==> config.mk <==
export PLATFORM = ihp-sg13g2
export DESIGN_NAME = ram_arbiter
export DESIGN_NICKNAME = d
export VERILOG_FILES = /design/src/rtl/common_types_pkg.sv /design/src/rtl/ram_arbiter.sv
export SDC_FILE = /design/constraint.sdc
export NUM_CORES = 1
export LEC_CHECK = 0
export BUFFER_PORTS_ARGS = -buffer_cell sg13g2_buf_2
export CAP_MARGIN = 20
export CORE_AREA = 22 22 172 175
export DETAILED_ROUTE_END_ITERATION = 10
export DIE_AREA = 0 0 194 197
export HOLD_SLACK_MARGIN = 0.1
export PLACE_DENSITY = 0.73
export SYNTH_ARGS = -nofsm -noshare
export SYNTH_HDL_FRONTEND = slang
export SYNTH_SLANG_ARGS = --single-unit
export TNS_END_PERCENT = 100
==> constraint.sdc <==
create_clock -name clk -period 1.8 [get_ports clk]
set_input_delay 0.09 -clock clk [delete_from_list [all_inputs] [get_ports clk]]
set_output_delay 0.09 -clock clk [all_outputs]
set_load 0.005 [all_outputs]
==> src/rtl/common_types_pkg.sv <==
// Types and small helpers shared by the core's memory-side blocks.
// The arbiter FSM encoding lives here so other blocks can decode it.
package common_types_pkg;

  typedef enum logic [1:0] {
    IDLE  = 2'd0,
    ISERV = 2'd1,
    DSERV = 2'd2
  } arb_state_t;

  function automatic logic data_req(input logic dren, input logic [3:0] dwen);
    return dren | (|dwen);
  endfunction

endpackage

==> src/rtl/ram_arbiter.sv <==
// Shares one single-port RAM between instruction fetch and data access.
// Data wins arbitration until MAX_D_STREAK grants starve a pending fetch.
module ram_arbiter
  import common_types_pkg::*;
#(
  parameter int unsigned MAX_D_STREAK = 4
) (
  input  logic        clk,
  input  logic        nrst,
  input  logic        iren,
  input  logic [31:0] iaddr,
  output logic        iwait,
  output logic [31:0] iload,
  input  logic        dren,
  input  logic [3:0]  dwen,
  input  logic [31:0] daddr,
  input  logic [31:0] dstore,
  output logic        dwait,
  output logic [31:0] dload,
  output logic        ram_ren,
  output logic [3:0]  ram_wen,
  output logic [31:0] ram_addr,
  output logic [31:0] ram_wdata,
  input  logic [31:0] ram_rdata,
  input  logic        ram_ready
);

  localparam int unsigned SW = $clog2(MAX_D_STREAK + 1);
  localparam logic [SW-1:0] STREAK_MAX = SW'(MAX_D_STREAK);

  arb_state_t    state_q, state_d;
  logic [SW-1:0] streak_q, streak_d;
  logic          ram_ren_q, ram_ren_d;
  logic [3:0]    ram_wen_q, ram_wen_d;
  logic [31:0]   ram_addr_q, ram_addr_d;
  logic [31:0]   ram_wdata_q, ram_wdata_d;

  logic d_req_s, grant_i_s, grant_d_s, d_match_s, ihit_s, dhit_s;

  // Arbitration, completion check and next-state for the access sequencer.
  always_comb begin
    state_d     = state_q;
    streak_d    = streak_q;
    ram_ren_d   = ram_ren_q;
    ram_wen_d   = ram_wen_q;
    ram_addr_d  = ram_addr_q;
    ram_wdata_d = ram_wdata_q;
    ihit_s      = 1'b0;
    dhit_s      = 1'b0;

    d_req_s   = data_req(dren, dwen);
    grant_i_s = iren & (~d_req_s | (streak_q == STREAK_MAX));
    grant_d_s = d_req_s & ~grant_i_s;
    // A data completion only counts if the same kind of access is still asked for.
    d_match_s = (daddr == ram_addr_q) & (ram_ren_q ? (dren & ~(|dwen)) : (|dwen));

    case (state_q)
      IDLE: begin
        if (grant_i_s) begin
          state_d    = ISERV;
          ram_ren_d  = 1'b1;
          ram_wen_d  = 4'b0000;
          ram_addr_d = iaddr;
          streak_d   = {SW{1'b0}};
        end else if (grant_d_s) begin
          state_d     = DSERV;
          ram_ren_d   = dren & ~(|dwen);
          ram_wen_d   = dwen;
          ram_addr_d  = daddr;
          ram_wdata_d = dstore;
          if (!iren) begin
            streak_d = {SW{1'b0}};
          end else if (streak_q == STREAK_MAX) begin
            streak_d = streak_q;
          end else begin
            streak_d = streak_q + SW'(1);
          end
        end else begin
          state_d = IDLE;
        end
      end
      ISERV: begin
        if (ram_ready) begin
          ihit_s    = iren & (iaddr == ram_addr_q);
          state_d   = IDLE;
          ram_ren_d = 1'b0;
          ram_wen_d = 4'b0000;
        end else begin
          state_d = ISERV;
        end
      end
      DSERV: begin
        // The RAM cannot abort a write, so the access always runs to ready.
        if (ram_ready) begin
          dhit_s    = d_match_s;
          state_d   = IDLE;
          ram_ren_d = 1'b0;
          ram_wen_d = 4'b0000;
        end else begin
          state_d = DSERV;
        end
      end
      default: begin
        state_d   = IDLE;
        ram_ren_d = 1'b0;
        ram_wen_d = 4'b0000;
      end
    endcase
  end

  // State, streak and RAM strobe registers.
  always_ff @(posedge clk or negedge nrst) begin
    if (!nrst) begin
      state_q     <= IDLE;
      streak_q    <= {SW{1'b0}};
      ram_ren_q   <= 1'b0;
      ram_wen_q   <= 4'b0000;
      ram_addr_q  <= 32'h0000_0000;
      ram_wdata_q <= 32'h0000_0000;
    end else begin
      state_q     <= state_d;
      streak_q    <= streak_d;
      ram_ren_q   <= ram_ren_d;
      ram_wen_q   <= ram_wen_d;
      ram_addr_q  <= ram_addr_d;
      ram_wdata_q <= ram_wdata_d;
    end
  end

  assign ram_ren   = ram_ren_q;
  assign ram_wen   = ram_wen_q;
  assign ram_addr  = ram_addr_q;
  assign ram_wdata = ram_wdata_q;

  assign iwait = ~ihit_s;
  assign iload = ihit_s ? ram_rdata : 32'h0000_0000;
  assign dwait = d_req_s & ~dhit_s;
  assign dload = (dhit_s & ram_ren_q) ? ram_rdata : 32'h0000_0000;

endmodule

==> ihp-sg13g2_excerpts/config.mk <==
# Excerpt of ihp-sg13g2/config.mk
# A value set with ?= is a default, which the design's own settings replace.
export DONT_USE_CELLS += \
sg13g2_lgcp_1 \
sg13g2_sighold \
sg13g2_slgcp_1 \
sg13g2_dfrbp_2
export IO_PLACER_V ?= Metal2
export IO_PLACER_H ?= Metal3
export CORE_MARGIN ?= 17.5
export PLACE_DENSITY ?= 0.65
export MIN_ROUTING_LAYER    ?= Metal2
export MAX_ROUTING_LAYER    ?= Metal5
==> ihp-sg13g2_excerpts/tech.lef <==
# Excerpt of ihp-sg13g2/lef/sg13g2_tech.lef
LAYER Metal2
  TYPE ROUTING ;
  DIRECTION VERTICAL ;
  PITCH 0.48 ;
  WIDTH 0.20 ;
END Metal2
LAYER Metal3
  TYPE ROUTING ;
  DIRECTION HORIZONTAL ;
  PITCH 0.42 ;
  WIDTH 0.20 ;
END Metal3
LAYER Metal4
  TYPE ROUTING ;
  DIRECTION VERTICAL ;
  PITCH 0.48 ;
  WIDTH 0.20 ;
END Metal4
LAYER Metal5
  TYPE ROUTING ;
  DIRECTION HORIZONTAL ;
  PITCH 0.42 ;
  WIDTH 0.20 ;
END Metal5
# Excerpt of ihp-sg13g2/lef/sg13g2_stdcell.lef
SITE CoreSite
  CLASS CORE ;
  SIZE 0.48 BY 3.78 ;
END CoreSite
==> ihp-sg13g2_excerpts/setRC.tcl <==
# Excerpt of ihp-sg13g2/setRC.tcl
# kohm/um and pF/um, for estimates until the routed wires are extracted.
set_layer_rc -layer Metal2 -resistance 2.53519E-03 -capacitance 1.69121E-04
set_layer_rc -layer Metal3 -resistance 1.54329E-03 -capacitance 1.82832E-04
set_layer_rc -layer Metal4 -resistance 6.31424E-04 -capacitance 1.66454E-04
set_layer_rc -layer Metal5 -resistance 6.84051E-04 -capacitance 8.57431E-05
set_wire_rc -signal -resistance 2.07259E-03 -capacitance 1.73072E-04
set_wire_rc -clock -resistance 2.48603E-03 -capacitance 1.44812E-04
==> ihp-sg13g2_excerpts/cells.lib <==
/* Excerpt of the cell library that the flow read, with its values unchanged. It holds, for a
   selection of cell families, the type with the most instances after synthesis of run 1. It also
   covers part of the worst setup path after layout of run 1. Some of that path's arcs have their
   delay table, with only the index points near the path's slews and loads. Of an arc's conditions,
   only those that set its delay on the path are kept. The other tables are samples, cut to their
   first index points. Everything else is left out. */
/* ihp-sg13g2/lib/sg13g2_stdcell_typ_1p20V_25C.lib */
library (sg13g2_stdcell_typ_1p20V_25C) {
  delay_model : table_lookup;
  capacitive_load_unit (1,pf);
  leakage_power_unit : "1pW";
  time_unit : "1ns";
  voltage_unit : "1V";
  nom_temperature : 25;
  nom_voltage : 1.2;
  operating_conditions (sg13g2_stdcell_typ_1p20V_25C) {
    process : 1;
    temperature : 25;
    voltage : 1.2;
  }
  lu_table_template (TIMING_DELAY_7x7ds1) {
    variable_1 : input_net_transition;
    variable_2 : total_output_net_capacitance;
  }
  power_lut_template (passive_POWER_7x1ds1) {
    variable_1 : input_transition_time;
  }
  cell (sg13g2_buf_2) {
    area : 9.072;
    pin (X) {
      direction : "output";
      function : "A";
      max_capacitance : 0.6;
      timing () {
        related_pin : "A";
        timing_sense : positive_unate;
        timing_type : combinational;
        cell_rise (TIMING_DELAY_7x7ds1) {
          index_1 ("0.0966, 0.174");
          index_2 ("0.001, 0.0468, 0.078");
          values ( \
            "0.0935084, 0.164723, 0.20844", \
            "0.117733, 0.190429, 0.234213" \
          );
        }
        cell_fall (TIMING_DELAY_7x7ds1) {
          index_1 ("0.0186, 0.0966, 0.174");
          index_2 ("0.001, 0.0468, 0.078, 0.1296");
          values ( \
            "0.0610477, 0.122568, 0.157706, 0.215185", \
            "0.0973287, 0.160149, 0.195372, 0.252816", \
            "0.121182, 0.185907, 0.221283, 0.278717" \
          );
        }
      }
    }
    pin (A) {
      direction : "input";
      capacitance : 0.00261926;
    }
  }
  cell (sg13g2_dfrbpq_1) {
    area : 48.9888;
    cell_leakage_power : 510.516;
    pin (Q) {
      direction : "output";
      function : "IQ";
      max_capacitance : 0.3;
    }
    pin (CLK) {
      direction : "input";
      capacitance : 0.00276968;
      internal_power () {
        rise_power (passive_POWER_7x1ds1) {
          index_1 ("0.0186, 0.0966");
          values ( \
            "0.0110468, 0.0106605" \
          );
        }
      }
    }
    pin (D) {
      direction : "input";
      capacitance : 0.00141962;
    }
    pin (RESET_B) {
      direction : "input";
      capacitance : 0.00508666;
    }
    ff (IQ,IQN) {
      clear : "RESET_B'";
      clocked_on : "CLK";
      next_state : "D";
    }
  }
  cell (sg13g2_dlygate4sd3_1) {
    area : 16.3296;
    pin (X) {
      direction : "output";
      function : "A";
      max_capacitance : 0.3;
      timing () {
        related_pin : "A";
        timing_sense : positive_unate;
        timing_type : combinational;
        cell_fall (TIMING_DELAY_7x7ds1) {
          index_1 ("0.0186, 0.0966, 0.174");
          index_2 ("0.001, 0.0234");
          values ( \
            "0.35893, 0.437052", \
            "0.402075, 0.480173", \
            "0.438218, 0.516379" \
          );
        }
      }
    }
    pin (A) {
      direction : "input";
      capacitance : 0.00150175;
    }
  }
  cell (sg13g2_nand2_1) {
    area : 7.2576;
    cell_leakage_power : 81.2456;
    pin (Y) {
      direction : "output";
      function : "!(A*B)";
      max_capacitance : 0.3;
    }
    pin (A) {
      direction : "input";
      capacitance : 0.00288593;
    }
    pin (B) {
      direction : "input";
      capacitance : 0.00297812;
    }
  }
  cell (sg13g2_nand4_1) {
    area : 10.8864;
    pin (Y) {
      direction : "output";
      function : "!(A*B*C*D)";
      max_capacitance : 0.3;
      timing () {
        related_pin : "C";
        timing_sense : negative_unate;
        timing_type : combinational;
        cell_fall (TIMING_DELAY_7x7ds1) {
          index_1 ("0.174, 0.3294");
          index_2 ("0.001, 0.0234, 0.039");
          values ( \
            "0.122763, 0.31317, 0.436788", \
            "0.149237, 0.359991, 0.487556" \
          );
        }
      }
    }
    pin (A) {
      direction : "input";
      capacitance : 0.00287103;
    }
    pin (B) {
      direction : "input";
      capacitance : 0.00301034;
    }
    pin (C) {
      direction : "input";
      capacitance : 0.00302907;
    }
    pin (D) {
      direction : "input";
      capacitance : 0.00299934;
    }
  }
  cell (sg13g2_nor4_1) {
    area : 10.8864;
    pin (Y) {
      direction : "output";
      function : "!(A+B+C+D)";
      max_capacitance : 0.3;
      timing () {
        related_pin : "B";
        timing_sense : negative_unate;
        timing_type : combinational;
        cell_rise (TIMING_DELAY_7x7ds1) {
          index_1 ("0.0186, 0.0966");
          index_2 ("0.001, 0.0234");
          values ( \
            "0.110973, 0.377816", \
            "0.136035, 0.404107" \
          );
        }
      }
    }
    pin (A) {
      direction : "input";
      capacitance : 0.00298675;
    }
    pin (B) {
      direction : "input";
      capacitance : 0.003003;
    }
    pin (C) {
      direction : "input";
      capacitance : 0.00297233;
    }
    pin (D) {
      direction : "input";
      capacitance : 0.00283259;
    }
  }
  cell (sg13g2_nor4_2) {
    area : 21.7728;
    pin (Y) {
      direction : "output";
      function : "!(A+B+C+D)";
      max_capacitance : 0.6;
      timing () {
        related_pin : "B";
        timing_sense : negative_unate;
        timing_type : combinational;
        cell_rise (TIMING_DELAY_7x7ds1) {
          index_1 ("0.0186, 0.0966, 0.174");
          index_2 ("0.001, 0.0468");
          values ( \
            "0.106402, 0.381209", \
            "0.131772, 0.407908", \
            "0.148284, 0.429142" \
          );
        }
      }
    }
    pin (A) {
      direction : "input";
      capacitance : 0.00575888;
    }
    pin (B) {
      direction : "input";
      capacitance : 0.00571716;
    }
    pin (C) {
      direction : "input";
      capacitance : 0.00567206;
    }
    pin (D) {
      direction : "input";
      capacitance : 0.00553397;
    }
  }
  cell (sg13g2_xor2_1) {
    area : 14.5152;
    cell_leakage_power : 184.817;
    pin (X) {
      direction : "output";
      function : "(A^B)";
      max_capacitance : 0.3;
      timing () {
        related_pin : "A";
        timing_sense : positive_unate;
        timing_type : combinational;
        when : "!B";
        cell_fall (TIMING_DELAY_7x7ds1) {
          index_1 ("0.0186, 0.0966, 0.174");
          index_2 ("0.001, 0.0234");
          values ( \
            "0.0876569, 0.14919", \
            "0.116582, 0.179129", \
            "0.136023, 0.200303" \
          );
        }
      }
    }
    pin (A) {
      direction : "input";
      capacitance : 0.00574527;
    }
    pin (B) {
      direction : "input";
      capacitance : 0.00513561;
    }
  }
}
# Yosys cells after proc, flatten, opt, wreduce, memory -nomap -nowiden
# Cells that the tools add are included.
dict set report totals {
  regBits 74
  input_bits 137
  output_inout_bits 135
  elab_cells 63
}
dict set report op_classes {
  addsub 1
  eq_ne 8
  n_mux 26
  bitwise_logic 14
  n_reduce_logical 8
}
# operator n
set op_table {}
lappend op_table {{$mux 32} 4}
lappend op_table {{$eq 32x32->1} 2}
lappend op_table {{$mux 3} 4}
lappend op_table {{$mux 4} 3}
lappend op_table {{$mux 1} 9}
lappend op_table {{$pmux 4 s2} 1}
lappend op_table {{$and 1x1->1} 7}
lappend op_table {{$mux 2} 3}
lappend op_table {{$ne 3x3->1 const B} 2}
lappend op_table {{$pmux 2 s3} 1}
lappend op_table {{$reduce_and 3->1} 2}
lappend op_table {{$not 1->1} 5}
lappend op_table {{$reduce_and 2->1} 2}
lappend op_table {{$reduce_or 4->1} 1}
lappend op_table {{$add 3x1->3 const B} 1}
lappend op_table {{$eq 3x3->1 const B} 1}
lappend op_table {{$eq 2x1->1 const B} 1}
lappend op_table {{$eq 2x2->1 const B} 1}
lappend op_table {{$logic_not 2->1} 1}
lappend op_table {{$ne 2x1->1 const B} 1}
lappend op_table {{$or 1x1->1} 2}
lappend op_table {{$pmux 1 s2} 1}
lappend op_table {{$reduce_bool 2->1} 1}
lappend op_table {{$reduce_or 2->1} 1}

# Longest topological paths before layout
# Gate-level depths: netlist of run 1.
dict set report logic_depth {
  depth_word 10
  depth_mapped 8
  depth_no_buf 5
}

# Worst setup path after synthesis of run 1
# No wires, ideal clock.
dict set report synth_timing {
  kind {register to output}
  start {register state_q[0]}
  end {output port dload[10]}
  arrival_time_ns 1.189
  required_ns 1.710
  setup_slack_ns 0.521
  stages_incl_launch_ff 9
  n_path_buf 3
  cell_sequence {dfrbpq_1 -> buf_16 -> nand2b_2 -> nor4_2 -> nand4_1 -> or4_1 -> buf_8 -> buf_16 -> nor4_2}
}
dict set report synth_via {
  elab_chain_cells 4
}
# element line
set synth_rtl {}
lappend synth_rtl {{from (decl)} ram_arbiter.sv:31} ;# arb_state_t state_q, state_d;
lappend synth_rtl {{from (signal assigned)} ram_arbiter.sv:121} ;# state_q <= state_d;
lappend synth_rtl {{$eq 2x2->1} ram_arbiter.sv:57} ;# case (state_q)
lappend synth_rtl {{$mux 1} ram_arbiter.sv:57}
lappend synth_rtl {{$and 1x1->1} ram_arbiter.sv:138} ;# assign dload = (dhit_s & ram_ren_q) ? ram_rdata : 32'h0000_0000;
lappend synth_rtl {{$mux 32} ram_arbiter.sv:138}
lappend synth_rtl {{to (decl)} ram_arbiter.sv:19} ;# output logic [31:0] dload,
# Every way passes these cells.

# Worst setup path in the final report of run 1
dict set report layout_timing {
  start {input port daddr[1]}
  end {output port dload[4]}
}
dict set report layout_via {
  elab_chain_cells 6
}
# element line
set layout_rtl {}
lappend layout_rtl {{from (decl)} ram_arbiter.sv:16} ;# input logic [31:0] daddr,
lappend layout_rtl {{$eq 32x32->1} ram_arbiter.sv:55} ;# d_match_s = (daddr == ram_addr_q) & (ram_ren_q ? (dren & ~(|dwen)) : (|dwen));
lappend layout_rtl {{$and 1x1->1} ram_arbiter.sv:55}
lappend layout_rtl {{$mux 1} ram_arbiter.sv:94} ;# if (ram_ready) begin
lappend layout_rtl {{$mux 1} ram_arbiter.sv:57}
lappend layout_rtl {{$and 1x1->1} ram_arbiter.sv:138}
lappend layout_rtl {{$mux 32} ram_arbiter.sv:138}
# Every way passes these cells.

# Cells and area after synthesis of run 1, for the excerpt's cell types
# lib_cell n total_area_um2
set synth_cells_by_type {}
lappend synth_cells_by_type {dfrbpq_1 74 3625.2}
lappend synth_cells_by_type {nand2_1 73 529.8}
lappend synth_cells_by_type {xor2_1 52 754.8}
lappend synth_cells_by_type {nor4_2 32 696.7}
lappend synth_cells_by_type {nor4_1 18 196.0}
lappend synth_cells_by_type {buf_2 13 117.9}
lappend synth_cells_by_type {nand4_1 4 43.5}
lappend synth_cells_by_type {{types not in the excerpt (28)} 253 2865.5}
lappend synth_cells_by_type {total 519 8829.4}

# Slew, load and delay along the final worst setup path of run 1
# With extracted wires. A load is pins plus wire; the timer also models wire resistance, so a delay can differ from the table's value at that load.
dict set report layout_path_start {
  kind {input to output}
  port_arrival_ns 0.0900
}
# lib_cell arc edge_in_out wire_delay_in_ns input_slew_ns load_cap_pF cell_delay_ns t_out_ns
set layout_arcs {}
lappend layout_arcs {dlygate4sd3_1 {A -> X} {fall -> fall} 0.0001 0.0001 0.0093 0.3775 0.4675}
lappend layout_arcs {buf_2 {A -> X} {fall -> fall} 0.0002 0.0549 0.0105 0.0907 0.5584}
lappend layout_arcs {xor2_1 {A -> X} {fall -> fall} 0.0001 0.0295 0.0088 0.1132 0.6717}
lappend layout_arcs {nor4_1 {B -> Y} {fall -> rise} 0.0001 0.0791 0.0071 0.2036 0.8755}
lappend layout_arcs {nand4_1 {C -> Y} {rise -> fall} 0.0001 0.1755 0.0057 0.1627 1.0383}
lappend layout_arcs {buf_2 {A -> X} {fall -> fall} 0.0001 0.1076 0.0440 0.1590 1.1973}
lappend layout_arcs {buf_2 {A -> X} {fall -> fall} 0.0016 0.0813 0.0534 0.1598 1.3586}
lappend layout_arcs {nor4_2 {B -> Y} {fall -> rise} 0.0004 0.0908 0.0069 0.1657 1.5247}
lappend layout_arcs {buf_2 {A -> X} {rise -> rise} 0.0001 0.1228 0.0096 0.1151 1.6398}
dict set report layout_capture {
  arrival_time_ns 1.6400
  required_ns 1.7100
  setup_slack_ns 0.0700
}

==> results of run 1 <==
## path summary, 6_finish.rpt
kind | from | cells past startpoint | to
worst max-delay path | daddr[1] | 9 | dload[4]
worst min-delay path | iren | 4 | streak_q[1]
worst max register to register | streak_q[1] | 8 | ram_addr[22]
worst min register to register | state_q[1] | 1 | state_q[0]
max in group asynchronous | nrst | 4 | ram_addr[10]
min in group asynchronous | nrst | 2 | ram_addr[17]
## registers in the layout, indices dropped and copies added (netlist names)
signal / flops
ram_wen: 4
ram_ren: 1
ram_wdata: 32
streak_q: 3
state_q: 2
ram_addr: 32
## area by class of cell
cell class | instances | area (sq um) | share of cell area, %
repair buffers | 462 | 4940 | 35.1
multi-input cells | 366 | 4530 | 32.1
flip-flops and latches | 74 | 3650 | 25.9
clock buffers | 17 | 749 | 5.32
inverters | 37 | 203 | 1.44
clock inverters | 6 | 32.7 | 0.232
## timing repair
item / 4_1_cts / 5_1_grt
setup endpoints to repair: 49 / 85
setup buffers: 11 / 16
resized for setup: 8 / 42
endpoints found under the hold margin: 74 / 0
hold buffers: 103 / 0
pin swaps: 4 / 24
## power by group through the flow
stage          Combinational [W]  Sequential [W]  Clock (W)
2_1_floorplan            0.00163         0.00371          0
3_3_place_gp             0.00260         0.00376          0
3_5_place_dp             0.00262         0.00378          0
4_1_cts                  0.00328         0.00377    0.00193
5_1_grt                  0.00377         0.00387    0.00200
6_report                 0.00349         0.00380    0.00190
## worst max-delay path, cell delays in order
cell and delay (ps):
dlygate4sd3_1 380, buf_2 90, xor2_1 110, nor4_1 200, nand4_1 160, buf_2 160, buf_2 160, nor4_2 170
buf_2 120
## through the flow
stage                     worst slack (ps)  TNS, ps
after global placement                 212        0
after detailed placement               175        0
final                                 70.1        0
after floorplan                        521        0
after CTS                             1.56        0
after global routing                 -13.1    -39.5
## routing by layer
layer / global-route usage, % / vias to the layer above / part of all wire (%)
Metal3: 15.8 / 155 / 46
Metal5: 0 / - / 0.11
Metal1: - / 2719 / -
Metal2: 23.3 / 2475 / 51
Metal4: 0.325 / 5 / 3.3
## kinds of logic (layout without fill, tap and decap cells)
| family | Yosys count | after routing | share of synthesized area, % |
|---|---|---|---|
| AND/OR/NAND/NOR | 194 | 194 | 24.0 |
| AO/OA/AOI/OAI | 80 | 80 | 9.31 |
| buffers and inverters | 79 | 522 | 9.12 |
| flip-flops | 74 | 74 | 41.1 |
| XOR/XNOR | 58 | 58 | 9.53 |
| multiplexers | 34 | 34 | 7.01 |
## cell usage in the layout (no fill, tap or decap)
| cell type | count |
|---|---|
| nor2_2 | 1 |
| dfrbpq_2 | 11 |
| dfrbpq_1 | 63 |
| buf_4 | 3 |
| a221oi_1 | 2 |
| nor3_2 | 2 |
| buf_16 | 18 |
| mux2_1 | 33 |
| buf_8 | 4 |
| nand3b_1 | 2 |
| or4_1 | 1 |
| nand2_2 | 2 |
| nor2_1 | 2 |
| inv_2 | 1 |
| mux2_2 | 1 |
| and3_1 | 5 |
| a22oi_1 | 34 |
| nor4_1 | 9 |
| nand2_1 | 71 |
| buf_2 | 280 |
| and2_1 | 33 |
| a21oi_1 | 35 |
| buf_1 | 71 |
| nand2b_1 | 2 |
| nand2b_2 | 2 |
| nand4_1 | 4 |
| xor2_1 | 52 |
| dlygate4sd3_1 | 103 |
| o21ai_1 | 2 |
| inv_1 | 42 |
| or2_1 | 1 |
| nor4_2 | 41 |
| nand3_1 | 3 |
| xnor2_1 | 6 |
| nor2b_2 | 2 |
| nor3_1 | 2 |
| nor2b_1 | 9 |
| a21o_1 | 7 |
==> flow_summary.json, run 1 <==
{
  "synth_area_leader_cell": "dfrbpq_1",
  "max_freq_mhz": 578,
  "vias_per_cell": 5.57,
  "cts_buffers": 17,
  "routed_wl_microns": 28900,
  "htree_num_levels": 4,
  "wl_metal2_microns": 14700,
  "drt.antenna.violating_nets": 0,
  "numPortBuffers": 271,
  "place_area_sq_mm": 0.0112,
  "cts_tree": "done",
  "ys_top_cells_by_count": "74 x dfrbpq_1, 73 x nand2_1, 52 x xor2_1",
  "final_area_sq_mm": 0.0141,
  "yosys_most_used_dff": "dfrbpq_1",
  "combPwrFrac_pct": 38.0,
  "synth_area_sq_mm": 0.00883,
  "num-fill-cells": 1117,
  "ys_types": 35,
  "rows": 40,
  "grt_start_max_net_pins": 17,
  "fin_skew_ps": 8.50,
  "dpl.cell_count": 817,
  "die_width_microns": 194,
  "tap_cells": 0,
  "route.metal4.wl_microns": 944,
  "cp-start-kind": "input port",
  "clockBufferDepth": 2,
  "synthesis.nets": 656,
  "gp_congestion": 0.589,
  "synth_warnings": 1,
  "yosysMostFrequentCell": "dfrbpq_1",
  "hold_violations": 0,
  "critical_path.max_fanout": 8,
  "area_growth_pct": 59.6,
  "worst-r2r-setup-slack_ps": 160,
  "drcViolationCount": 0,
  "grt_pass1_vias": 5582,
  "yosysSeqAreaShare_pct": 41.1,
  "p_switching_w": 0.00247,
  "drive_gt1_share_pct": 38.3,
  "grt_pass1_wl_microns": 41200,
  "max_cap_viol_count": 0,
  "clock_latency_ps": 290,
  "drv_slew": 0,
  "diodes": 0,
  "swShare_pct": 26.9,
  "stdcell_count": 962,
  "fin_hold_ws_ps": 125,
  "track_usage_pct": 9.68,
  "critPathArrivalTime_ps": 1640,
  "gr-total-overflow": 0,
  "violations": "fanout limit",
  "antenna_found_initial": 0,
  "metal3WireLength_microns": 13300,
  "coreArea_sq_mm": 0.0226,
  "leakagePower_nw": 669,
  "cts_root_buffer": "buf_8",
  "synth_seq_cells": 74,
  "syn-mean-instance-area_sq_um": 17.0,
  "dp_hpwl_microns": 21700,
  "routedWlPerCell_microns": 30.1,
  "syn_inst": 519,
  "power_per_cell_area_mw_per_mm2": 652,
  "seqPwrFrac_pct": 41.3,
  "required_ps": 1710,
  "internal_power_w": 0.00672,
  "period_needed_ps": 1730,
  "setup_violations": 0,
  "slew_headroom_pct": 90.8,
  "total_power_w": 0.00919,
  "design.die.area_sq_mm": 0.0382,
  "tightest_slew_ps": 232,
  "nets": 1095,
  "ir_drop_v": 0.0116,
  "synthTopCellsByArea": "dfrbpq_1 41%, xor2_1 8.5%, nor4_2 7.9%, mux2_1 6.8%, nand2_1 6.0%",
  "ios": 272,
  "vias": 5354,
  "dieHeight_microns": 197,
  "drv_fanout": 1,
  "clk_pin_slew_ps": 30,
  "pwr-share-clk_pct": 20.7,
  "outcome": "finished with violations",
  "final_util_pct": 62.3,
  "post-route-period-util_pct": 96.1,
  "synth_top_area_share_pct": 41.1,
  "firstDrtPassIters": 4,
  "start_util_pct": 39.0,
  "hp-class": "in2reg",
  "cts.sinks": 74,
  "path_class": "in2out",
  "drt_iter0_drc": 319,
  "cp-end-kind": "output pin"
}
(Power assumes the default switching activity.)
==> inputs of run 2 (changes only) <==
--- a/config.mk
+++ b/config.mk
@@ -8,6 +8,7 @@
 export BUFFER_PORTS_ARGS = -buffer_cell sg13g2_buf_2
 export CAP_MARGIN = 20
 export CORE_AREA = 22 22 172 175
+export CTS_BUF_LIST = sg13g2_buf_4 sg13g2_buf_8
 export DETAILED_ROUTE_END_ITERATION = 10
 export DIE_AREA = 0 0 194 197
 export HOLD_SLACK_MARGIN = 0.1
==> run 2 against run 1 <==
  * The run still ends with fanout limit unresolved
  * Maximum frequency decreased by 0.81%
  * Clock skew shrank 2.3 ps
  * Final area is 4.5% lower
  * Routed wire length shrank 2.1%
  * Cell count is 1.9% lower
==> flow_summary.json, run 2 (same netlist as run 1, synthesis figures left out) <==
{
  "track_usage_pct": 9.48,
  "nets": 1077,
  "ir_drop_v": 0.0128,
  "post-route-period-util_pct": 96.9,
  "setup_violations": 0,
  "grt_pass1_wl_microns": 40500,
  "slew_headroom_pct": 90.6,
  "multi_input_area_sq_mm": 0.00447,
  "max_freq_mhz": 573,
  "swShare_pct": 27.9,
  "period_needed_ps": 1740,
  "drcViolationCount": 0,
  "gp_congestion": 0.589,
  "vias_per_cell": 5.51,
  "firstDrtPassIters": 4,
  "vias": 5197,
  "cp-end-kind": "output pin",
  "routed_wl_microns": 28300,
  "numPortBuffers": 271,
  "worst-r2r-setup-slack_ps": 110,
  "clock_latency_ps": 220,
  "leakagePower_nw": 686,
  "drv_fanout": 1,
  "antenna_found_initial": 0,
  "tap_cells": 0,
  "reg2reg_from": "streak_q[2]",
  "cp-start-kind": "input port",
  "seqPwrFrac_pct": 45.5,
  "diodes": 0,
  "cts_tree": "done",
  "p_switching_w": 0.00232,
  "hold_path_depth": 3,
  "regToRegEndpoint": "ram_addr[12]",
  "path_class": "in2out",
  "area_growth_pct": 52.5,
  "internal_power_w": 0.00599,
  "final_util_pct": 59.5,
  "combPwrFrac_pct": 40.5,
  "grt_start_max_net_pins": 17,
  "cts_buffers": 17,
  "clockBufferDepth": 2,
  "pwr-share-clk_pct": 14.0,
  "final_common_cell": "buf_2",
  "hold_violations": 0,
  "gr-total-overflow": 0,
  "ios": 272,
  "fin_skew_ps": 6.15,
  "drv_slew": 0,
  "die_width_microns": 194,
  "ff_latch_area_sq_mm": 0.00363,
  "critical_path.max_fanout": 8,
  "design.die.area_sq_mm": 0.0382,
  "drive_gt1_share_pct": 37.1,
  "rows": 40,
  "htree_num_levels": 4,
  "grt_pass1_vias": 5513,
  "total_power_w": 0.00831,
  "num-fill-cells": 1191,
  "hold_end": "ram_wen[3]",
  "violations": "fanout limit",
  "hp-class": "in2reg",
  "tightest_slew_ps": 236,
  "dieHeight_microns": 197,
  "ff2ff_path_depth": 8,
  "cts.sinks": 74,
  "max_cap_viol_count": 0,
  "clk_pin_slew_ps": 30,
  "outcome": "finished with violations",
  "worstHoldStart": "dwen[3]",
  "drt.antenna.violating_nets": 0,
  "start_util_pct": 39.0,
  "required_ps": 1710,
  "dp_hpwl_microns": 21700,
  "layout_common_cells": "284 x buf_2, 97 x dlygate4sd3_1, 74 x dfrbpq_1",
  "routedWlPerCell_microns": 30.0,
  "cts_root_buffer": "buf_8",
  "critPathArrivalTime_ps": 1650,
  "power_per_cell_area_mw_per_mm2": 617,
  "drt_iter0_drc": 309,
  "coreArea_sq_mm": 0.0226
}
-- run 2: changes by cell type in the layout (fill, tap and decap cells not counted), sizes merged --
cell,delta
dlygate4sd3,-6
dlygate4sd2,+1
buf,-13
-- run 2: stage by stage --
step | hold WS (ps) | std cells | setup WS, ps | cell area (sq um) | setup TNS (ps)
finish | 113 | 944 | 55.8 | 13500 | 0
global route | 106 | 944 | -22.5 | 13500 | -124
CTS | 102 | 940 | 12.4 | 13300 | 0
detailed placement | 275 | 817 | 175 | 11200 | 0
global placement | 273 | 817 | 212 | 11200 | 0
floorplan | 171 | 519 | 521 | 8830 | 0
-- run 2: worst max-delay path, stage by stage --
cell           delay, ps
dlygate4sd3_1        370
buf_2                100
inv_1                 30
a221oi_1             200
nand4_1              160
or4_1                200
buf_8                100
buf_16                80
buf_16                80
nor4_2               140
buf_2                110
-- run 2: how the worst max path moves through the flow --
stage | from | end | slack [ps] | depth (start not counted)
2_1_floorplan | state_q[0] | dload[10] | 520 | 8
5_1_grt | daddr[3] | dload[14] | -20 | 10
6_report | daddr[3] | dload[26] | 60 | 11
3_3_place_gp | ram_addr[20] | dload[30] | 210 | 8
3_5_place_dp | ram_addr[20] | dload[26] | 170 | 8
4_1_cts | ram_addr[18] | iload[26] | 10 | 8
-- run 2: layer usage --
layer	track usage, %	vias up	wire, microns
Metal1	-	2687	-
Metal2	22.6	2403	14200
Metal3	15.6	107	13300
Metal4	0.465	0	844
Metal5	0	-	0
-- run 2: layout make-up --
cell class | count | share of cell area (%)
Multi-Input combinational cell | 366 | 33.2
Timing Repair Buffer | 444 | 35.1
Sequential cell | 74 | 26.9
Clock inverter | 6 | 0.243
Clock buffer | 17 | 2.98
Inverter | 37 | 1.50
-- run 2: power groups by stage --
stage	Clock, W	Combinational [W]	Sequential, W
6_report	0.00116	0.00337	0.00378
5_1_grt	0.00125	0.00364	0.00385
4_1_cts	0.00118	0.00324	0.00377
3_5_place_dp	0	0.00262	0.00378
3_3_place_gp	0	0.00260	0.00376
2_1_floorplan	0	0.00163	0.00371
-- run 2: what timing repair did --
action / in CTS / in global routing
resized for setup: 2 / 22
hold buffers: 97 / 1
gates cloned: 0 / 0
endpoints found under the hold margin: 66 / 1
setup buffers: 3 / 3
pin swaps: 2 / 11
endpoints found under the setup margin: 16 / 76
